The PDK used here is IHP SG13G2 with a modified .lib file: the timing, capacitance and power values were changed, while the .lef, .gds and wire RC files are unchanged. All results below are for the modified .lib, and differ from what the original PDK gives.

--- src/rtl/dfh_chain_walker.sv ---
// Device Feature Header list walker: follows nxt_dfh_offset links from a base
// address with 64-bit CSR reads, streams each header and reports typed status.
module dfh_chain_walker #(
  parameter int ADDR_W      = 32,
  parameter int MAX_DFH     = 32,
  parameter int TIMEOUT_CYC = 1024,
  localparam int CNT_W      = $clog2(MAX_DFH + 1)
) (
  input  logic              clk,
  input  logic              rst,
  input  logic              start,
  input  logic [ADDR_W-1:0] base_addr,
  output logic              rd_req_valid,
  input  logic              rd_req_ready,
  output logic [ADDR_W-1:0] rd_req_addr,
  input  logic              rd_rsp_valid,
  input  logic [63:0]       rd_rsp_data,
  output logic              busy,
  output logic              done,
  output logic              err,
  output logic [2:0]        err_code,
  output logic              entry_valid,
  output logic [CNT_W-1:0]  entry_idx,
  output logic [ADDR_W-1:0] entry_addr,
  output logic [63:0]       entry_dfh,
  output logic [CNT_W-1:0]  dfh_count,
  output logic [2:0]        dbg_state
);

  localparam int TMR_W = (TIMEOUT_CYC > 2) ? $clog2(TIMEOUT_CYC) : 1;
  localparam int SUM_W = ((ADDR_W > 24) ? ADDR_W : 24) + 1;

  localparam logic [2:0] ERR_TIMEOUT  = 3'd1;
  localparam logic [2:0] ERR_MAXLEN   = 3'd2;
  localparam logic [2:0] ERR_ADDR_OVF = 3'd3;
  localparam logic [2:0] ERR_MISALIGN = 3'd4;

  typedef enum logic [2:0] {
    S_IDLE = 3'd0,
    S_REQ  = 3'd1,
    S_WAIT = 3'd2,
    S_DONE = 3'd3,
    S_ERR  = 3'd4
  } state_t;

  state_t            state_q, state_d;
  logic [ADDR_W-1:0] cur_q, cur_d;
  logic [TMR_W-1:0]  tmr_q, tmr_d;
  logic [2:0]        code_q, code_d;
  logic [CNT_W-1:0]  cnt_q, cnt_d;
  logic              ev_q, ev_d;
  logic [CNT_W-1:0]  eidx_q, eidx_d;
  logic [ADDR_W-1:0] eaddr_q, eaddr_d;
  logic [63:0]       edfh_q, edfh_d;

  logic [23:0]       nxt_off;
  logic              eol;
  logic [SUM_W-1:0]  sum;
  logic              ovf;
  logic [CNT_W-1:0]  cnt_inc;

  assign nxt_off = rd_rsp_data[39:16];
  assign eol     = rd_rsp_data[40];
  // Wide sum so any carry beyond the address space is visible.
  assign sum     = SUM_W'(cur_q) + SUM_W'(nxt_off);
  assign ovf     = |sum[SUM_W-1:ADDR_W];
  assign cnt_inc = (cnt_q == CNT_W'(MAX_DFH)) ? cnt_q : cnt_q + 1'b1;

  always_ff @(posedge clk or posedge rst) begin
    if (rst) begin
      state_q <= S_IDLE;
      cur_q   <= '0;
      tmr_q   <= '0;
      code_q  <= '0;
      cnt_q   <= '0;
      ev_q    <= 1'b0;
      eidx_q  <= '0;
      eaddr_q <= '0;
      edfh_q  <= '0;
    end else begin
      state_q <= state_d;
      cur_q   <= cur_d;
      tmr_q   <= tmr_d;
      code_q  <= code_d;
      cnt_q   <= cnt_d;
      ev_q    <= ev_d;
      eidx_q  <= eidx_d;
      eaddr_q <= eaddr_d;
      edfh_q  <= edfh_d;
    end
  end

  // Read port: a request transfers on a cycle with rd_req_valid && rd_req_ready;
  // valid and address stay stable until then. Responses carry no ready and are
  // consumed only while the single outstanding read is pending (S_WAIT).
  always_comb begin
    state_d = state_q;
    cur_d   = cur_q;
    tmr_d   = tmr_q;
    code_d  = code_q;
    cnt_d   = cnt_q;
    ev_d    = 1'b0;
    eidx_d  = eidx_q;
    eaddr_d = eaddr_q;
    edfh_d  = edfh_q;
    case (state_q)
      S_IDLE, S_DONE, S_ERR: begin
        if (start) begin
          cur_d  = base_addr;
          code_d = '0;
          cnt_d  = '0;
          if (base_addr[2:0] != 3'd0) begin
            state_d = S_ERR;
            code_d  = ERR_MISALIGN;
          end else begin
            state_d = S_REQ;
          end
        end
      end
      S_REQ: begin
        if (rd_req_ready) begin
          state_d = S_WAIT;
          tmr_d   = '0;
        end
      end
      S_WAIT: begin
        if (rd_rsp_valid) begin
          ev_d    = 1'b1;
          eidx_d  = cnt_q;
          eaddr_d = cur_q;
          edfh_d  = rd_rsp_data;
          cnt_d   = cnt_inc;
          // The header is always reported, even when it ends the walk.
          if (eol || (nxt_off == 24'd0)) begin
            state_d = S_DONE;
          end else if (cnt_q == CNT_W'(MAX_DFH - 1)) begin
            state_d = S_ERR;
            code_d  = ERR_MAXLEN;
          end else if (nxt_off[2:0] != 3'd0) begin
            state_d = S_ERR;
            code_d  = ERR_MISALIGN;
          end else if (ovf) begin
            state_d = S_ERR;
            code_d  = ERR_ADDR_OVF;
          end else begin
            cur_d   = sum[ADDR_W-1:0];
            state_d = S_REQ;
          end
        end else if (tmr_q == TMR_W'(TIMEOUT_CYC - 1)) begin
          state_d = S_ERR;
          code_d  = ERR_TIMEOUT;
        end else begin
          tmr_d = tmr_q + 1'b1;
        end
      end
      default: state_d = S_IDLE;
    endcase
  end

  assign rd_req_valid = (state_q == S_REQ);
  assign rd_req_addr  = cur_q;
  assign busy         = (state_q == S_REQ) || (state_q == S_WAIT);
  assign done         = (state_q == S_DONE);
  assign err          = (state_q == S_ERR);
  assign err_code     = code_q;
  assign entry_valid  = ev_q;
  assign entry_idx    = eidx_q;
  assign entry_addr   = eaddr_q;
  assign entry_dfh    = edfh_q;
  assign dfh_count    = cnt_q;
  assign dbg_state    = state_q;

endmodule

--- config.mk ---
export PLATFORM = ihp-sg13g2
export DESIGN_NAME = dfh_chain_walker
export DESIGN_NICKNAME = d
export VERILOG_FILES = /design/src/rtl/dfh_chain_walker.sv
export SDC_FILE = /design/constraint.sdc
export NUM_CORES = 1
export LEC_CHECK = 0
export ABC_AREA = 1
export BUFFER_PORTS_ARGS = -buffer_cell sg13g2_buf_4
export CAP_MARGIN = 0
export CORE_MARGIN = 24
export CORE_UTILIZATION = 40
export CTS_CLUSTER_SIZE = 6
export DETAILED_ROUTE_END_ITERATION = 10
export LIB_FILES = /design/modified/sg13g2_stdcell_typ_1p20V_25C.lib
export PLACE_DENSITY = 0.62
export SYNTH_ARGS = -nofsm -noshare
export SYNTH_HDL_FRONTEND = slang
export SYNTH_SLANG_ARGS = --single-unit
--- constraint.sdc ---
create_clock -name clk -period 5.8 [get_ports clk]
set_input_delay 0.29 -clock clk [delete_from_list [all_inputs] [get_ports clk]]
set_output_delay 0.29 -clock clk [all_outputs]
set_load 0.05 [all_outputs]
--- ihp-sg13g2_excerpts/config.mk ---
# From ihp-sg13g2/config.mk (excerpt)
# The design's config.mk overrides what is set with ?=.
export DONT_USE_CELLS += \
sg13g2_lgcp_1 \
sg13g2_sighold \
sg13g2_slgcp_1 \
sg13g2_dfrbp_2
export CORE_MARGIN ?= 17.5
export PLACE_DENSITY ?= 0.65
export MIN_ROUTING_LAYER    ?= Metal2
export MAX_ROUTING_LAYER    ?= Metal5
--- ihp-sg13g2_excerpts/tech.lef ---
# From ihp-sg13g2/lef/sg13g2_tech.lef (excerpt)
LAYER Metal1
  TYPE ROUTING ;
  DIRECTION HORIZONTAL ;
  PITCH 0.42 ;
  WIDTH 0.16 ;
END Metal1
LAYER Metal2
  TYPE ROUTING ;
  DIRECTION VERTICAL ;
  PITCH 0.48 ;
  WIDTH 0.20 ;
END Metal2
LAYER Metal3
  TYPE ROUTING ;
  DIRECTION HORIZONTAL ;
  PITCH 0.42 ;
  WIDTH 0.20 ;
END Metal3
LAYER Metal4
  TYPE ROUTING ;
  DIRECTION VERTICAL ;
  PITCH 0.48 ;
  WIDTH 0.20 ;
END Metal4
LAYER Metal5
  TYPE ROUTING ;
  DIRECTION HORIZONTAL ;
  PITCH 0.42 ;
  WIDTH 0.20 ;
END Metal5
# From ihp-sg13g2/lef/sg13g2_stdcell.lef (excerpt)
SITE CoreSite
  CLASS CORE ;
  SIZE 0.48 BY 3.78 ;
END CoreSite
--- ihp-sg13g2_excerpts/setRC.tcl ---
# From ihp-sg13g2/setRC.tcl (excerpt)
# Resistance in kohm and capacitance in pF, per um of wire. Final timing uses extracted values instead.
set_layer_rc -layer Metal2 -resistance 2.53519E-03 -capacitance 1.69121E-04
set_layer_rc -layer Metal3 -resistance 1.54329E-03 -capacitance 1.82832E-04
set_layer_rc -layer Metal4 -resistance 6.31424E-04 -capacitance 1.66454E-04
set_layer_rc -layer Metal5 -resistance 6.84051E-04 -capacitance 8.57431E-05
set_wire_rc -signal -resistance 2.07259E-03 -capacitance 1.73072E-04
set_wire_rc -clock -resistance 2.48603E-03 -capacitance 1.44812E-04
--- ihp-sg13g2_excerpts/modified/cells.lib ---
/* modified .lib (not the original values) */
/* An excerpt, not the whole library; the values are the modified ones that the flow read. Cells:
   for some kinds of gate, the type with the most instances after synthesis of run 1. Some cells of
   the worst setup path after layout of run 1 are included. Delay tables are given for some arcs of
   that path, cut to the rows and columns near its slews and loads. Where several tables fit an
   arc's edges, the slowest sets its delay; tables that set no delay on this path are left out.
   Further tables are examples, with their first few index points only. Other cells, attributes and
   tables are omitted. */
/* /design/modified/sg13g2_stdcell_typ_1p20V_25C.lib (modified) */
library (sg13g2_stdcell_typ_1p20V_25C) {
  delay_model : table_lookup;
  capacitive_load_unit (1,pf);
  leakage_power_unit : "1pW";
  time_unit : "1ns";
  voltage_unit : "1V";
  nom_voltage : 1.2;
  power_lut_template (POWER_7x7ds1) {
    variable_1 : input_transition_time;
    variable_2 : total_output_net_capacitance;
  }
  lu_table_template (TIMING_DELAY_7x7ds1) {
    variable_1 : input_net_transition;
    variable_2 : total_output_net_capacitance;
  }
  power_lut_template (passive_POWER_7x1ds1) {
    variable_1 : input_transition_time;
  }
  cell (sg13g2_a21oi_1) {
    area : 9.072;
    cell_leakage_power : 177.439;
    pin (Y) {
      direction : "output";
      function : "!((A1*A2)+B1)";
      max_capacitance : 0.3;
      timing () {
        related_pin : "A1";
        timing_sense : negative_unate;
        timing_type : combinational;
        cell_rise (TIMING_DELAY_7x7ds1) {
          index_1 ("0.0186, 0.0966");
          index_2 ("0.001, 0.0234, 0.039");
          values ( \
            "0.0586378, 0.223379, 0.33592", \
            "0.0908097, 0.263952, 0.377024" \
          );
        }
      }
    }
    pin (A1) {
      direction : "input";
      capacitance : 0.00283308;
    }
    pin (A2) {
      direction : "input";
      capacitance : 0.00286652;
    }
    pin (B1) {
      direction : "input";
      capacitance : 0.00270559;
    }
  }
  cell (sg13g2_and2_1) {
    area : 9.072;
    cell_leakage_power : 148.619;
    pin (X) {
      direction : "output";
      function : "(A*B)";
      max_capacitance : 0.3;
      timing () {
        related_pin : "A";
        timing_sense : positive_unate;
        timing_type : combinational;
        cell_rise (TIMING_DELAY_7x7ds1) {
          index_1 ("0.0186, 0.0966");
          index_2 ("0.001, 0.0234, 0.039");
          values ( \
            "0.0762421, 0.155344, 0.205603", \
            "0.11326, 0.193482, 0.243653" \
          );
        }
      }
    }
    pin (A) {
      direction : "input";
      capacitance : 0.00244086;
    }
    pin (B) {
      direction : "input";
      capacitance : 0.00243468;
    }
  }
  cell (sg13g2_buf_1) {
    area : 7.2576;
    cell_leakage_power : 194.158;
    pin (X) {
      direction : "output";
      function : "A";
      max_capacitance : 0.3;
    }
    pin (A) {
      direction : "input";
      capacitance : 0.00192388;
    }
  }
  cell (sg13g2_buf_4) {
    area : 14.5152;
    pin (X) {
      direction : "output";
      function : "A";
      max_capacitance : 1.2;
      timing () {
        related_pin : "A";
        timing_sense : positive_unate;
        timing_type : combinational;
        cell_rise (TIMING_DELAY_7x7ds1) {
          index_1 ("0.0186, 0.0966");
          index_2 ("0.001, 0.0936");
          values ( \
            "0.0970819, 0.200667", \
            "0.15421, 0.259415" \
          );
        }
      }
    }
    pin (A) {
      direction : "input";
      capacitance : 0.00314683;
    }
  }
  cell (sg13g2_dfrbpq_1) {
    area : 48.9888;
    cell_leakage_power : 832.141;
    pin (Q) {
      direction : "output";
      function : "IQ";
      max_capacitance : 0.3;
      timing () {
        related_pin : "CLK";
        timing_sense : non_unate;
        timing_type : rising_edge;
        cell_rise (TIMING_DELAY_7x7ds1) {
          index_1 ("0.0186, 0.0966");
          index_2 ("0.001, 0.0234");
          values ( \
            "0.171943, 0.243712", \
            "0.213271, 0.285672" \
          );
        }
      }
    }
    pin (CLK) {
      direction : "input";
      capacitance : 0.00252041;
      internal_power () {
        rise_power (passive_POWER_7x1ds1) {
          index_1 ("0.0186, 0.0966");
          values ( \
            "0.00883744, 0.0085284" \
          );
        }
      }
    }
    pin (D) {
      direction : "input";
      capacitance : 0.00129185;
    }
    pin (RESET_B) {
      direction : "input";
      capacitance : 0.00462886;
    }
    ff (IQ,IQN) {
      clear : "RESET_B'";
      clocked_on : "CLK";
      next_state : "D";
    }
  }
  cell (sg13g2_inv_1) {
    area : 5.4432;
    cell_leakage_power : 66.1534;
    pin (Y) {
      direction : "output";
      function : "!(A)";
      max_capacitance : 0.3;
      timing () {
        related_pin : "A";
        timing_sense : negative_unate;
        timing_type : combinational;
        cell_rise (TIMING_DELAY_7x7ds1) {
          index_1 ("0.0186, 0.0966, 0.174");
          index_2 ("0.001, 0.0234");
          values ( \
            "0.0222099, 0.0916887", \
            "0.0430201, 0.137569", \
            "0.053416, 0.173912" \
          );
        }
      }
    }
    pin (A) {
      direction : "input";
      capacitance : 0.00283878;
    }
  }
  cell (sg13g2_mux2_1) {
    area : 18.144;
    cell_leakage_power : 285.753;
    pin (X) {
      direction : "output";
      function : "(!S*A0)+(S*A1)";
      max_capacitance : 0.3;
      timing () {
        related_pin : "A0";
        timing_sense : positive_unate;
        timing_type : combinational;
        cell_rise (TIMING_DELAY_7x7ds1) {
          index_1 ("0.0186, 0.0966, 0.174");
          index_2 ("0.001, 0.0234");
          values ( \
            "0.0777625, 0.147273", \
            "0.112718, 0.182556", \
            "0.136505, 0.207222" \
          );
        }
      }
      internal_power () {
        related_pin : "S";
        rise_power (POWER_7x7ds1) {
          index_1 ("0.0186, 0.0966, 0.174");
          index_2 ("0.001, 0.0234, 0.039");
          values ( \
            "0.00744295, 0.00775504, 0.00777759", \
            "0.00736805, 0.00766432, 0.00771221", \
            "0.00734247, 0.00758068, 0.00763119" \
          );
        }
      }
    }
    pin (A0) {
      direction : "input";
      capacitance : 0.00294738;
    }
    pin (A1) {
      direction : "input";
      capacitance : 0.00305769;
    }
    pin (S) {
      direction : "input";
      capacitance : 0.00535333;
    }
  }
  cell (sg13g2_nand2_1) {
    area : 7.2576;
    cell_leakage_power : 148.679;
    pin (Y) {
      direction : "output";
      function : "!(A*B)";
      max_capacitance : 0.3;
      internal_power () {
        related_pin : "B";
        rise_power (POWER_7x7ds1) {
          index_1 ("0.0186, 0.0966, 0.174");
          index_2 ("0.001, 0.0234, 0.039");
          values ( \
            "0.00216751, 0.00233145, 0.00230402", \
            "0.001998, 0.00218019, 0.00218596", \
            "0.00212727, 0.00211166, 0.0021529" \
          );
        }
      }
    }
    pin (A) {
      direction : "input";
      capacitance : 0.00271277;
    }
    pin (B) {
      direction : "input";
      capacitance : 0.00279943;
    }
  }
  cell (sg13g2_nand3_1) {
    area : 9.072;
    pin (Y) {
      direction : "output";
      function : "!(A*B*C)";
      max_capacitance : 0.3;
      timing () {
        related_pin : "A";
        timing_sense : negative_unate;
        timing_type : combinational;
        cell_rise (TIMING_DELAY_7x7ds1) {
          index_1 ("0.0186, 0.0966, 0.174");
          index_2 ("0.001, 0.0234");
          values ( \
            "0.028949, 0.101008", \
            "0.0557024, 0.149576", \
            "0.068978, 0.188171" \
          );
        }
        cell_fall (TIMING_DELAY_7x7ds1) {
          index_1 ("0.0186, 0.0966, 0.174");
          index_2 ("0.001, 0.0234");
          values ( \
            "0.0496404, 0.203675", \
            "0.0784453, 0.245302", \
            "0.0967655, 0.285132" \
          );
        }
      }
    }
    pin (A) {
      direction : "input";
      capacitance : 0.00270698;
    }
    pin (B) {
      direction : "input";
      capacitance : 0.00282892;
    }
    pin (C) {
      direction : "input";
      capacitance : 0.00280042;
    }
  }
  cell (sg13g2_nor2_1) {
    area : 7.2576;
    cell_leakage_power : 85.4112;
    pin (Y) {
      direction : "output";
      function : "!(A+B)";
      max_capacitance : 0.3;
      timing () {
        related_pin : "A";
        timing_sense : negative_unate;
        timing_type : combinational;
        cell_rise (TIMING_DELAY_7x7ds1) {
          index_1 ("0.0186, 0.0966, 0.174");
          index_2 ("0.001, 0.0234");
          values ( \
            "0.0570491, 0.235167", \
            "0.0892304, 0.277494", \
            "0.106716, 0.314427" \
          );
        }
      }
    }
    pin (A) {
      direction : "input";
      capacitance : 0.00261498;
    }
    pin (B) {
      direction : "input";
      capacitance : 0.00251039;
    }
  }
  cell (sg13g2_o21ai_1) {
    area : 9.072;
    cell_leakage_power : 210.222;
    pin (Y) {
      direction : "output";
      function : "!((A1+A2)*B1)";
      max_capacitance : 0.3;
      timing () {
        related_pin : "A1";
        timing_sense : negative_unate;
        timing_type : combinational;
        cell_rise (TIMING_DELAY_7x7ds1) {
          index_1 ("0.0186, 0.0966, 0.174");
          index_2 ("0.001, 0.0234, 0.039");
          values ( \
            "0.0888992, 0.297424, 0.440209", \
            "0.126813, 0.340523, 0.483684", \
            "0.151466, 0.377407, 0.521093" \
          );
        }
      }
    }
    pin (A1) {
      direction : "input";
      capacitance : 0.00276467;
    }
    pin (A2) {
      direction : "input";
      capacitance : 0.00273929;
    }
    pin (B1) {
      direction : "input";
      capacitance : 0.0026319;
    }
  }
  cell (sg13g2_xor2_1) {
    area : 14.5152;
    cell_leakage_power : 206.995;
    pin (X) {
      direction : "output";
      function : "(A^B)";
      max_capacitance : 0.3;
      timing () {
        related_pin : "A";
        timing_sense : positive_unate;
        timing_type : combinational;
        when : "!B";
        cell_rise (TIMING_DELAY_7x7ds1) {
          index_1 ("0.0186, 0.0966");
          index_2 ("0.001, 0.0234");
          values ( \
            "0.058905, 0.168625", \
            "0.0891356, 0.1983" \
          );
        }
      }
    }
    pin (A) {
      direction : "input";
      capacitance : 0.00614744;
    }
    pin (B) {
      direction : "input";
      capacitance : 0.0054951;
    }
  }
}
(results with the modified .lib)
# Cells and area after synthesis of run 1, for the excerpt's cell types
[synth_cells_by_type] cell_type="nand2_1" count=259 area_um2=1879.7
[synth_cells_by_type] cell_type="dfrbpq_1" count=157 area_um2=7691.2
[synth_cells_by_type] cell_type="inv_1" count=107 area_um2=582.4
[synth_cells_by_type] cell_type="o21ai_1" count=94 area_um2=852.8
[synth_cells_by_type] cell_type="nand3_1" count=56 area_um2=508.0
[synth_cells_by_type] cell_type="mux2_1" count=53 area_um2=961.6
[synth_cells_by_type] cell_type="nor2_1" count=52 area_um2=377.4
[synth_cells_by_type] cell_type="a21oi_1" count=27 area_um2=244.9
[synth_cells_by_type] cell_type="buf_1" count=27 area_um2=196.0
[synth_cells_by_type] cell_type="xor2_1" count=15 area_um2=217.7
[synth_cells_by_type] cell_type="and2_1" count=3 area_um2=27.2
[synth_cells_by_type] cell_type="other types (13)" count=87 area_um2=985.1
[synth_cells_by_type] cell_type="all cells" count=937 area_um2=14524.2

# Slew, load and delay along the final worst setup path of run 1
# Loads are pin plus wire capacitance. Wire resistance can move a delay away from a plain table lookup.
[layout_launch] path_type="input port to flip-flop" port_arrival_ns=0.2900
[layout_arcs] cell_type="dlygate4sd3_1" arc="A to X" edge_in_out="rise to rise" wire_delay_in_ns=0.0001 in_slew_ns=0.0001 fanout=1 load_pF=0.0092 cell_delay_ns=0.4983
[layout_arcs] cell_type="buf_4" arc="A to X" edge_in_out="rise to rise" wire_delay_in_ns=0.0002 in_slew_ns=0.0774 fanout=4 load_pF=0.0181 cell_delay_ns=0.1595
[layout_arcs] cell_type="xor2_1" arc="A to X" edge_in_out="rise to rise" wire_delay_in_ns=0.0002 in_slew_ns=0.0502 fanout=2 load_pF=0.0140 cell_delay_ns=0.1348
[layout_arcs] cell_type="nand2_2" arc="A to Y" edge_in_out="rise to fall" wire_delay_in_ns=0.0001 in_slew_ns=0.1145 fanout=1 load_pF=0.0066 cell_delay_ns=0.0757
[layout_arcs] cell_type="nand2_2" arc="A to Y" edge_in_out="fall to rise" wire_delay_in_ns=0.0000 in_slew_ns=0.0539 fanout=2 load_pF=0.0132 cell_delay_ns=0.0558
[layout_arcs] cell_type="nand2_2" arc="A to Y" edge_in_out="rise to fall" wire_delay_in_ns=0.0002 in_slew_ns=0.0515 fanout=1 load_pF=0.0057 cell_delay_ns=0.0540
[layout_arcs] cell_type="nand2_2" arc="A to Y" edge_in_out="fall to rise" wire_delay_in_ns=0.0000 in_slew_ns=0.0434 fanout=2 load_pF=0.0151 cell_delay_ns=0.0554
[layout_arcs] cell_type="nand2_2" arc="A to Y" edge_in_out="rise to fall" wire_delay_in_ns=0.0002 in_slew_ns=0.0562 fanout=2 load_pF=0.0087 cell_delay_ns=0.0637
[layout_arcs] cell_type="nand2_2" arc="A to Y" edge_in_out="fall to rise" wire_delay_in_ns=0.0001 in_slew_ns=0.0486 fanout=2 load_pF=0.0087 cell_delay_ns=0.0454
[layout_arcs] cell_type="nand3_1" arc="A to Y" edge_in_out="rise to fall" wire_delay_in_ns=0.0001 in_slew_ns=0.0365 fanout=2 load_pF=0.0111 cell_delay_ns=0.1273
[layout_arcs] cell_type="nand2_2" arc="A to Y" edge_in_out="fall to rise" wire_delay_in_ns=0.0001 in_slew_ns=0.1283 fanout=2 load_pF=0.0076 cell_delay_ns=0.0646
[layout_arcs] cell_type="nand3_1" arc="A to Y" edge_in_out="rise to fall" wire_delay_in_ns=0.0001 in_slew_ns=0.0507 fanout=1 load_pF=0.0062 cell_delay_ns=0.0988
[layout_arcs] cell_type="[... 13 more ...]"
[layout_arcs] cell_type="nand3_1" arc="A to Y" edge_in_out="rise to fall" wire_delay_in_ns=0.0001 in_slew_ns=0.0453 fanout=1 load_pF=0.0060 cell_delay_ns=0.0948
[layout_arcs] cell_type="nand2_2" arc="A to Y" edge_in_out="fall to rise" wire_delay_in_ns=0.0000 in_slew_ns=0.1010 fanout=2 load_pF=0.0124 cell_delay_ns=0.0704
[layout_arcs] cell_type="nand2_2" arc="A to Y" edge_in_out="rise to fall" wire_delay_in_ns=0.0001 in_slew_ns=0.0548 fanout=2 load_pF=0.0101 cell_delay_ns=0.0671
[layout_arcs] cell_type="nand2_2" arc="A to Y" edge_in_out="fall to rise" wire_delay_in_ns=0.0001 in_slew_ns=0.0561 fanout=8 load_pF=0.0302 cell_delay_ns=0.0891
[layout_arcs] cell_type="nand3_1" arc="A to Y" edge_in_out="rise to fall" wire_delay_in_ns=0.0003 in_slew_ns=0.0914 fanout=2 load_pF=0.0079 cell_delay_ns=0.1274
[layout_arcs] cell_type="nand3_1" arc="A to Y" edge_in_out="fall to rise" wire_delay_in_ns=0.0001 in_slew_ns=0.1218 fanout=2 load_pF=0.0097 cell_delay_ns=0.0995
[layout_arcs] cell_type="nand2_2" arc="A to Y" edge_in_out="rise to fall" wire_delay_in_ns=0.0001 in_slew_ns=0.1064 fanout=5 load_pF=0.0210 cell_delay_ns=0.1179
[layout_arcs] cell_type="nand2_2" arc="A to Y" edge_in_out="fall to rise" wire_delay_in_ns=0.0004 in_slew_ns=0.1401 fanout=6 load_pF=0.0237 cell_delay_ns=0.1080
[layout_arcs] cell_type="buf_1" arc="A to X" edge_in_out="rise to rise" wire_delay_in_ns=0.0002 in_slew_ns=0.0880 fanout=7 load_pF=0.0344 cell_delay_ns=0.2413
[layout_arcs] cell_type="buf_1" arc="A to X" edge_in_out="rise to rise" wire_delay_in_ns=0.0004 in_slew_ns=0.1997 fanout=8 load_pF=0.0390 cell_delay_ns=0.3008
[layout_arcs] cell_type="nand2_1" arc="A to Y" edge_in_out="rise to fall" wire_delay_in_ns=0.0001 in_slew_ns=0.2257 fanout=1 load_pF=0.0063 cell_delay_ns=0.1208
[layout_arcs] cell_type="nand2_1" arc="A to Y" edge_in_out="fall to rise" wire_delay_in_ns=0.0001 in_slew_ns=0.0896 fanout=1 load_pF=0.0022 cell_delay_ns=0.0525
[layout_path_end] t_arrival_ns=3.9463 required_ns=6.1733 slack_ns=2.2270

(results with the modified .lib)
==> results.sh, run 1 <==
export IMPL_yosysWarningCount=1
export IMPL_drv_fanout=1
export IMPL_rr_worst_depth=35
export IMPL_path_common_cell="nand2_2"
export IMPL_synth_top_area_share=0.530
export IMPL_cts_max_path_buffers=3
export IMPL_nWellTaps=0
export IMPL_io_pins=252
export IMPL_dp_hpwl_mm=30.4
export IMPL_startpoint_type="input pin"
export IMPL_rrSetupSlack_ps=2400
export IMPL_synth_fp_nets=1038
export IMPL_placement_io_buffers=251
export IMPL_cts_resized=0
export IMPL_cts_hold_buf=45
export IMPL_ir_drop_mv=4.51
export IMPL_worstPathMaxFanout=8
export IMPL_path_depth=37
export IMPL_drv_cap=0
export IMPL_cts_buffers=49
export IMPL_p_switching_w=0.00205
export IMPL_yosys_area_top_type="dfrbpq_1"
export IMPL_drive_above_1_share=0.254
export IMPL_wl_mm=37.4
export IMPL_fmax_ghz=0.280
export IMPL_drt_first_pass_iters=4
export IMPL_syn_inst=937
export IMPL_status="complete, but fails checks"
export IMPL_die_w_um=239
export IMPL_drc=0
export IMPL_postCtsSetupRepairBufs=0
export IMPL_grt_use_metal3=0.146
export IMPL_finalCriticalPeriod_ps=3570
export IMPL_wl_metal2_mm=19.4
export IMPL_drtIter0Drc=287
export IMPL_coreArea_um2=35200
export IMPL_tightest_slew_ps=457
export IMPL_grt_overflow=0
export IMPL_ys_types=24
export IMPL_top_usage_layer="Metal2"
export IMPL_cp_slowest_cell="dlygate4sd3_1"
export IMPL_hp_class="input pin to flip-flop"
export IMPL_htreeDepth=5
export IMPL_grt_setup_unrepaired="no"
export IMPL_hold_violations=0
export IMPL_r2r_end="rd_req_addr[14]"
export IMPL_cp_end_kind="flip-flop"
export IMPL_multi_input_area_um2=5920
export IMPL_cts_root_buf="buf_8"
export IMPL_nNetsFinal=1425
export IMPL_ys_seq_area_frac=0.530
export IMPL_grt_max_degree=17
export IMPL_metal2_usage=0.207
export IMPL_grt_pass1_vias=7750
export IMPL_insertion_delay_ps=500
export IMPL_wl_per_cell_um=28.2
export IMPL_n_fill_cell=1857
export IMPL_cts_sinks=157
export IMPL_cp_required_ps=6170
export IMPL_register_area_um2=7690
export IMPL_p_per_area_nw_per_um2=262
export IMPL_grt_pass1_wl_mm=56.1
export IMPL_pwr_share_clk=0.206
export IMPL_start_util=0.413
export IMPL_totalPowerFinal_w=0.00541
export IMPL_syn2layout_area_growth_pct=42.2
export IMPL_finalCritPeriodShare=0.616
export IMPL_use_metal4=0
export IMPL_setup_worst_path_end="rd_req_addr[14]"
export IMPL_slowest_delay_ps=500
export IMPL_pwr_share_comb=0.438
export IMPL_seq_power_share=0.356
export IMPL_crit_buf_inv=4
export IMPL_switching_share=0.378
export IMPL_setup_viol=0
export IMPL_critPathArrivalTime_ps=3950
export IMPL_syn_mean_instance_area_um2=15.5
export IMPL_relSlewSlack=0.818
export IMPL_dieHeight_um=239
export IMPL_leakagePower_nw=1920
export IMPL_synthTopCellsByArea="dfrbpq_1 (53%), nand2_1 (13%), mux2_1 (6.6%), o21ai_1 (5.9%), inv_1 (4.0%)"
export IMPL_crit_type="input pin to flip-flop"
export IMPL_vias_per_cell=5.47
export IMPL_tns_ps=0
export IMPL_r2r_start="rd_req_addr[1]"
export IMPL_crit_start="rd_rsp_data[17]"
export IMPL_metal4_length_um=460
export IMPL_grt_antenna_before_repair=0
export IMPL_ys_ff_latch=157
export IMPL_std_cell_rows=49
export IMPL_maxSlewViolCount=0
export IMPL_metal3WireLength_mm=17.5
export IMPL_place_gp_congestion=0.581
export IMPL_p_int_w=0.00336
export IMPL_dr_total_vias=7251
export IMPL_clkTransAtPathRegs_ps=40
export IMPL_grt_use_total=0.0866
export IMPL_ant_nets=0
export IMPL_antenna_cells=0
export IMPL_cpLargestDelayFamily="simple AND/OR/NAND/NOR gates"
export IMPL_cts_tree="done"
export IMPL_fin_skew_ps=7.34
export IMPL_dieArea_um2=56900
export IMPL_failed_checks="fanout limit"
export IMPL_synthesis_area_um2=14500
## metal layers
| metal | vias up | part of all wire |
|---|---|---|
| Metal4 | 0 | 0.012 |
| Metal2 | 3270 | 0.52 |
| Metal1 | 3909 | - |
| Metal5 | - | 0 |
| Metal3 | 72 | 0.47 |
## worst register-to-register path, delay by kind of cell (launching register included)
kind / cells / stage delay [ps]
buffers and inverters: 2 / 540
xor gates and xnor gates: 1 / 150
DFF: 1 / 250
and+or+nand+nor: 32 / 2330
## layout make-up
class,instances,share of cell area
Clock inverter,3,0.000791
Sequential cell,157,0.372
Timing Repair Buffer,370,0.238
Multi-Input combinational cell,637,0.287
Inverter,109,0.0289
Clock buffer,49,0.0728
## through the flow
stage,hold slack (ps),util,area (um^2),setup slack [ps],cells
after CTS,5.41,0.586,20600,2210,1324
after global routing,0.596,0.587,20700,1920,1325
after global placement,316,0.522,18400,2400,1227
after floorplan,303,-,14500,2610,937
after detailed placement,320,0.522,18400,2290,1227
final,32.2,0.587,20700,2230,1325
## power by group through the flow
stage,Combinational (W),Clock (W),Sequential (W)
6_report,0.00237,0.00111,0.00193
4_1_cts,0.00240,0.00113,0.00194
3_5_place_dp,0.00236,0,0.00195
2_1_floorplan,0.000814,0,0.00264
3_3_place_gp,0.00236,0,0.00194
5_1_grt,0.00256,0.00118,0.00198
## logic make-up (layout without fill, tap and decap cells)
| group | count (synthesis) | count (layout) | share of synthesized area |
|---|---|---|---|
| simple gates | 436 | 436 | 0.239 |
| compound gates | 124 | 124 | 0.0779 |
| flops | 157 | 157 | 0.530 |
| buf+inv | 143 | 531 | 0.0630 |
| xor+xnor | 24 | 24 | 0.0240 |
| mux | 53 | 53 | 0.0662 |
## flip-flops by register name (all words and copies together) (netlist names), 3 cells and up
name         flops
dfh_count        6
entry_idx        6
entry_addr      32
tmr_q           10
err_code         3
rd_req_addr     32
entry_dfh       64
dbg_state        3
## Yosys cell counts, drive strengths merged
library cell	number
a21o	1
o21ai	94
and3	2
nor2b	2
nand2	294
xnor2	9
nor4	4
nor3	11
a21oi	27
xor2	15
nor2	52
buf	34
dfrbpq	157
a22oi	2
nand4	4
nand3	56
inv	109
mux2	53
and2	3
nand2b	8
## layout by cell type, fill, tap and decap left out
cell type and count:
a22oi_1 2, mux2_1 53, and2_1 3, buf_4 251, xnor2_1 9, nand2_1 259
inv_2 2, o21ai_1 94, a21o_1 1, nand2_2 35, dlygate4sd3_1 46, buf_1 73
a21oi_1 27, nand4_1 4, xor2_1 15, nor2b_1 2, nand2b_1 8, nor3_1 11
and3_1 2, inv_1 110, buf_8 33, nor2_1 52, nand3_1 56, nor4_1 4
dfrbpq_1 157, buf_16 16
## how the worst min path moves through the flow
stage,cells after the start,start,endpoint
floorplan,2,tmr_q[9],tmr_q[9]
finish,3,rd_rsp_data[36],entry_dfh[36]
detailed placement,2,err_code[0],err_code[0]
global route,3,rd_rsp_data[37],entry_dfh[37]
CTS,3,rd_rsp_data[22],entry_dfh[22]
global placement,2,err_code[0],err_code[0]
Power figures use the tool's default switching activity.
==> run 2: changes to the inputs <==
Settings changed: ABC_AREA 1 to 0, PLACE_DENSITY 0.62 to 0.64.
Clock period 5.8 ns to 3 ns, I/O delays scaled along.
(results with the modified .lib)
==> run 2 against run 1 <==
Net effect:
- the flow still finishes with violations (fanout limit)
- combinational power is 110% higher
- sequential share of layout area is 3.0 points lower
- non-clock buffer count is 85 higher
- die area is 6.5% higher
- total power is 98% higher
- sequential power is 92% higher
- critical path type unchanged
- largest power group unchanged
- highest routed layer unchanged
==> results.sh, run 2 <==
export IMPL_nWellTaps=0
export IMPL_synth_common_cells="dfrbpq_1 (157), o21ai_1 (135), nand2_1 (86), mux2_1 (74), nor2_1 (69)"
export IMPL_cp_required_ps=3360
export IMPL_syn_mean_instance_area_um2=16.5
export IMPL_pwr_share_comb=0.453
export IMPL_antenna_cells=0
export IMPL_hold_violations=0
export IMPL_htreeDepth=5
export IMPL_grt_overflow=0
export IMPL_leakagePower_nw=2100
export IMPL_stdcell_count=1368
export IMPL_ys_types=34
export IMPL_ir_drop_mv=7.41
export IMPL_fin_skew_ps=8.72
export IMPL_status="complete, but fails checks"
export IMPL_drc=0
export IMPL_syn_inst=950
export IMPL_dp_hpwl_mm=33.0
export IMPL_drv_fanout=1
export IMPL_finalCritPeriodShare=0.970
export IMPL_hp_class="input pin to flip-flop"
export IMPL_dieHeight_um=246
export IMPL_ys_ff_latch=157
export IMPL_drtIter0Drc=450
export IMPL_syn2layout_area_growth_pct=43.0
export IMPL_drv_cap=0
export IMPL_drt_first_pass_iters=4
export IMPL_cp_end_kind="flip-flop"
export IMPL_placement_io_buffers=251
export IMPL_startpoint_type="input pin"
export IMPL_pwr_share_clk=0.202
export IMPL_vias_per_cell=6.06
export IMPL_finalCriticalPeriod_ps=2910
export IMPL_grt_max_degree=17
export IMPL_fmax_ghz=0.344
export IMPL_final_common_cell="buf_4"
export IMPL_p_switching_w=0.00416
export IMPL_wl_mm=43.0
export IMPL_largest_reg_flops=64
export IMPL_std_cell_rows=51
export IMPL_cts_buffers=49
export IMPL_synth_flop_cell="dfrbpq_1"
export IMPL_tightest_slew_ps=509
export IMPL_grt_pass1_wl_mm=64.3
export IMPL_clkTransAtPathRegs_ps=40
export IMPL_yosysMostFrequentCell="dfrbpq_1"
export IMPL_io_pins=252
export IMPL_cts_root_buf="buf_8"
export IMPL_grt_use_total=0.0923
export IMPL_p_per_area_nw_per_um2=478
export IMPL_grt_antenna_before_repair=0
export IMPL_nNetsFinal=1468
export IMPL_dr_total_vias=8286
export IMPL_worstPathMaxFanout=6
export IMPL_maxSlewViolCount=0
export IMPL_final_cell_mix="buf_4 (250), dfrbpq_1 (154), o21ai_1 (135)"
export IMPL_tns_ps=0
export IMPL_yosysWarningCount=1
export IMPL_synthesis_area_um2=15700
export IMPL_cts_tree="done"
export IMPL_ys_seq_area_frac=0.490
export IMPL_setup_viol=0
export IMPL_ant_nets=0
export IMPL_insertion_delay_ps=510
export IMPL_p_int_w=0.00658
export IMPL_seq_power_share=0.345
export IMPL_failed_checks="fanout limit"
export IMPL_grt_pass1_vias=8564
export IMPL_start_util=0.412
export IMPL_relSlewSlack=0.797
export IMPL_synth_fp_nets=1051
export IMPL_cts_sinks=157
export IMPL_switching_share=0.387
export IMPL_placedCellCount=1207
export IMPL_place_gp_congestion=0.600
export IMPL_n_fill_cell=1949
export IMPL_wl_per_cell_um=31.4
export IMPL_synth_top_area_share=0.490
export IMPL_yosys_area_top_type="dfrbpq_1"
export IMPL_die_w_um=246
export IMPL_critPathArrivalTime_ps=3270
export IMPL_drive_above_1_share=0.240
export IMPL_dieArea_um2=60600
export IMPL_crit_type="input pin to flip-flop"
export IMPL_worst_hold_slack_ps=48.2
export IMPL_cts_max_path_buffers=3
export IMPL_synthTopCellsByArea="dfrbpq_1 (49%), mux2_1 (8.5%), o21ai_1 (7.8%), nand2_1 (4.0%), nor2_1 (3.2%)"
export IMPL_coreArea_um2=38100
export IMPL_totalPowerFinal_w=0.0107
==> run 2: changes by cell type after synthesis, sizes merged, moves of 24 or more <==
cell / delta
buf: +55
mux2: +24
nand2: -207
inv: -67
a22oi: +29
o21ai: +41
==> run 2: repair_timing <==
action,CTS,global route
gates resized for setup,0,17
setup buffers,0,14
hold endpoints to repair,94,3
hold buffers,92,3
setup endpoints to repair,0,28
==> run 2: metrics by stage <==
stage          cell area (um^2)  setup slack [ps]   util
5_1_grt                   22500             -11.1  0.589
6_report                  22500              90.4  0.589
3_5_place_dp              19200              58.8  0.503
4_1_cts                   22200              29.7  0.583
3_3_place_gp              19200              95.3  0.503
2_1_floorplan             15700               402      -
==> run 2: power groups by stage <==
stage          clock (W)  combinational (W)  sequential (W)
6_report         0.00217            0.00487         0.00371
5_1_grt          0.00230            0.00524         0.00379
4_1_cts          0.00220            0.00483         0.00370
3_5_place_dp           0            0.00474         0.00371
3_3_place_gp           0            0.00471         0.00370
2_1_floorplan          0            0.00179         0.00498
==> run 2: worst max-delay path, stage by stage <==
cell,delay [ps]
dlygate4sd3_1,510
buf_8,130
a22oi_1,120
o21ai_1,120
buf_2,160
a21oi_2,180
o21ai_1,200
a221oi_1,510
buf_1,220
nand4_1,140
nand3_1,120
o21ai_1,160
buf_2,180
xnor2_1,100
a21o_1,170
a22oi_1,90
==> run 2: worst paths after layout <==
check	end	slack, ps	cells after the start	start
setup / recovery	rd_req_addr[20]	90	16	rd_rsp_data[16]
max in group asynchronous	entry_addr[19]	1380	6	rst
min in group asynchronous	entry_idx[2]	530	3	rst
setup reg to reg	rd_req_addr[20]	150	14	rd_req_addr[1]
hold / removal	dbg_state[2]	50	4	start
hold reg to reg	entry_addr[7]	320	2	entry_addr[7]
==> run 2: area by class of cell <==
class	count	area, um^2	share of cell area
Timing Repair Buffer	455	6040	0.269
Clock inverter	3	16.3	0.000727
Clock buffer	49	1500	0.0670
Multi-Input combinational cell	662	6980	0.311
Sequential cell	157	7700	0.343
Inverter	42	230	0.0103
==> run 2: routing by layer <==
layer   track usage  wire length (um)  up-vias
Metal1            -                 -     4238
Metal2        0.219             21600     3889
Metal3        0.156             20400      159
Metal4            0              1010        0
Metal5            0                 0        -
==> run 2: kinds of logic after synthesis <==
kind of cell,count (synthesis),synth area share
and+or+nand+nor,316,0.175
AOI/OAI and AO/OA,236,0.146
DFF,157,0.490
buffers and inverters,131,0.0692
muxes,77,0.0893
xor gates and xnor gates,33,0.0305
==> run 3: changes to the inputs <==
Settings changed: HOLD_SLACK_MARGIN from default to 0.08.
(results with the modified .lib)
==> run 3 against run 2 <==
Net effect:
- the flow still finishes with violations (fanout limit)
- sequential share of layout area down 0.14 points
- hold slack improved by 70 ps
- first-iteration DRC count decreased by 16%
- routed wire length grew 0.42%
- global-route usage is 0.056 points higher
- largest cell class unchanged
==> results.sh, run 3 (synthesized netlist as in run 2, its figures left out) <==
export IMPL_startpoint_type="input pin"
export IMPL_drt_first_pass_iters=4
export IMPL_drive_above_1_share=0.241
export IMPL_htreeDepth=5
export IMPL_cts_tree="done"
export IMPL_nNetsFinal=1472
export IMPL_hp_class="input pin to flip-flop"
export IMPL_cp_slowest_cell="a221oi_1"
export IMPL_cp_end_kind="flip-flop"
export IMPL_rrSetupSlack_ps=150
export IMPL_start_util=0.412
export IMPL_drc=0
export IMPL_final_common_cell="buf_4"
export IMPL_cts_sinks=157
export IMPL_worst_slack_ps=91.3
export IMPL_fin_area_um2=22500
export IMPL_cts_root_buf="buf_8"
export IMPL_vias_per_cell=6.03
export IMPL_p_per_area_nw_per_um2=477
export IMPL_cts_max_path_buffers=3
export IMPL_dieArea_um2=60600
export IMPL_drtIter0Drc=376
export IMPL_tightest_slew_ps=516
export IMPL_place_gp_congestion=0.600
export IMPL_grt_use_total=0.0928
export IMPL_slowest_delay_ps=520
export IMPL_leakagePower_nw=2090
export IMPL_io_pins=252
export IMPL_std_cell_rows=51
export IMPL_cpLargestDelayFamily="compound AO/OA/AOI/OAI gates"
export IMPL_min_delay_path_depth=3
export IMPL_hold_violations=0
export IMPL_dp_hpwl_mm=33.0
export IMPL_grt_overflow=0
export IMPL_grt_antenna_before_repair=0
export IMPL_rr_worst_depth=14
export IMPL_crit_type="input pin to flip-flop"
export IMPL_place_area_um2=19200
export IMPL_grt_pass1_wl_mm=64.6
export IMPL_relSlewSlack=0.794
export IMPL_finalCritPeriodShare=0.970
export IMPL_ant_nets=0
export IMPL_path_common_cell="o21ai_1"
export IMPL_r2r_end="rd_req_addr[20]"
export IMPL_grt_max_degree=17
export IMPL_wl_per_cell_um=31.5
export IMPL_cp_cell_sequence="dlygate4sd3_1 -> buf_8 -> a22oi_1 -> o21ai_1 -> buf_2 -> a21oi_2 -> o21ai_1 -> a221oi_1 -> buf_1 -> nand4_1 -> nand3_1 -> o21ai_1 -> buf_2 -> xnor2_1 -> a21o_1 -> a22oi_1"
export IMPL_finalCriticalPeriod_ps=2910
export IMPL_worstPathMaxFanout=6
export IMPL_insertion_delay_ps=510
export IMPL_coreArea_um2=38100
export IMPL_cp_required_ps=3360
export IMPL_dieHeight_um=246
export IMPL_setup_viol=0
export IMPL_final_cell_mix="buf_4 (251), dfrbpq_1 (154), o21ai_1 (135)"
export IMPL_r2r_start="rd_req_addr[1]"
export IMPL_nWellTaps=0
export IMPL_grt_pass1_vias=8585
export IMPL_fmax_ghz=0.344
export IMPL_largest_reg_flops=64
export IMPL_placedCellCount=1207
export IMPL_cts_buffers=49
export IMPL_failed_checks="fanout limit"
export IMPL_dr_total_vias=8278
export IMPL_maxSlewViolCount=0
export IMPL_stdcell_count=1372
export IMPL_status="complete, but fails checks"
export IMPL_fin_skew_ps=8.71
export IMPL_drv_cap=0
export IMPL_drv_fanout=1
export IMPL_die_w_um=246
export IMPL_clkTransAtPathRegs_ps=40
export IMPL_ir_drop_mv=7.32
export IMPL_wl_mm=43.2
export IMPL_post_place_ws_ps=58.8
export IMPL_antenna_cells=0
export IMPL_critPathArrivalTime_ps=3270
export IMPL_placement_io_buffers=251
export IMPL_holdCritStartpoint="rd_rsp_data[27]"
export IMPL_crit_buf_inv=5
export IMPL_hold_end="entry_dfh[27]"
export IMPL_syn2layout_area_growth_pct=43.5
## run 3: cell count changes in the layout (fill, tap and decap cells not counted)
cell / previous run / this run
dlygate4sd3_1: 94 / 99
nor2_2: 1 / 3
nor2_1: 68 / 66
buf_4: 250 / 251
buf_1: 101 / 99
## run 3: worst reg2reg max path, stage delays in order (launching register included)
cell and delay (ps):
dfrbpq_2 220, a22oi_1 130, o21ai_1 120, buf_2 160, a21oi_2 180, o21ai_1 200, a221oi_1 520, buf_1 230
nand4_1 140, nand3_1 120, o21ai_1 160, buf_2 180, xnor2_1 100, a21o_1 160, a22oi_1 90
## run 3: power by group
group          total [W]  switching, W  internal [W]
clock network    0.00217      0.000663       0.00151
logic            0.00488       0.00307       0.00182
registers        0.00371      0.000444       0.00326
total             0.0108       0.00417       0.00659
## run 3: layout make-up
class | count | area, um^2
multi-input cells | 662 | 6980
flip-flops and latches | 157 | 7700
clock buffers | 49 | 1500
inverters | 42 | 230
repair buffers | 459 | 6120
fillers | 1935 | 15600
clock inverters | 3 | 16.3
## run 3: through the flow
step	hold slack [ps]	setup TNS (ps)	util	total power [W]
6_report	118	0	0.591	0.0108
4_1_cts	100	0	0.586	0.0107
5_1_grt	102	-12.4	0.591	0.0113
3_5_place_dp	315	0	0.503	0.00845
3_3_place_gp	311	0	0.503	0.00840
2_1_floorplan	285	0	-	0.00677
## run 3: repair_timing
action,CTS,global route
hold buffers,100,0
setup buffers,0,13
endpoints found under the hold margin,104,0
gates resized for setup,0,21
setup endpoints to repair,0,29
## run 3: metal layers
layer   routed length [um]  part of all wire  global-route usage  vias to the layer above
Metal1                   -                 -                   -                     4247
Metal2               21900              0.51               0.221                     3890
Metal3               20400              0.47               0.157                      141
Metal4                 827             0.019                   0                        0
Metal5                   0                 0                   0                        -
## run 3: worst max-delay path by stage
stage / startpoint / endpoint / slack [ps] / depth (start not counted)
final: rd_rsp_data[16] / rd_req_addr[20] / 90 / 16
after global routing: rd_rsp_data[16] / rd_req_addr[22] / -10 / 15
after CTS: rd_req_addr[0] / rd_req_addr[21] / 30 / 11
after detailed placement: rd_rsp_data[16] / rd_req_addr[21] / 60 / 12
after global placement: rd_rsp_data[16] / rd_req_addr[21] / 100 / 12
after floorplan: rd_req_addr[12] / rd_req_addr[21] / 400 / 13
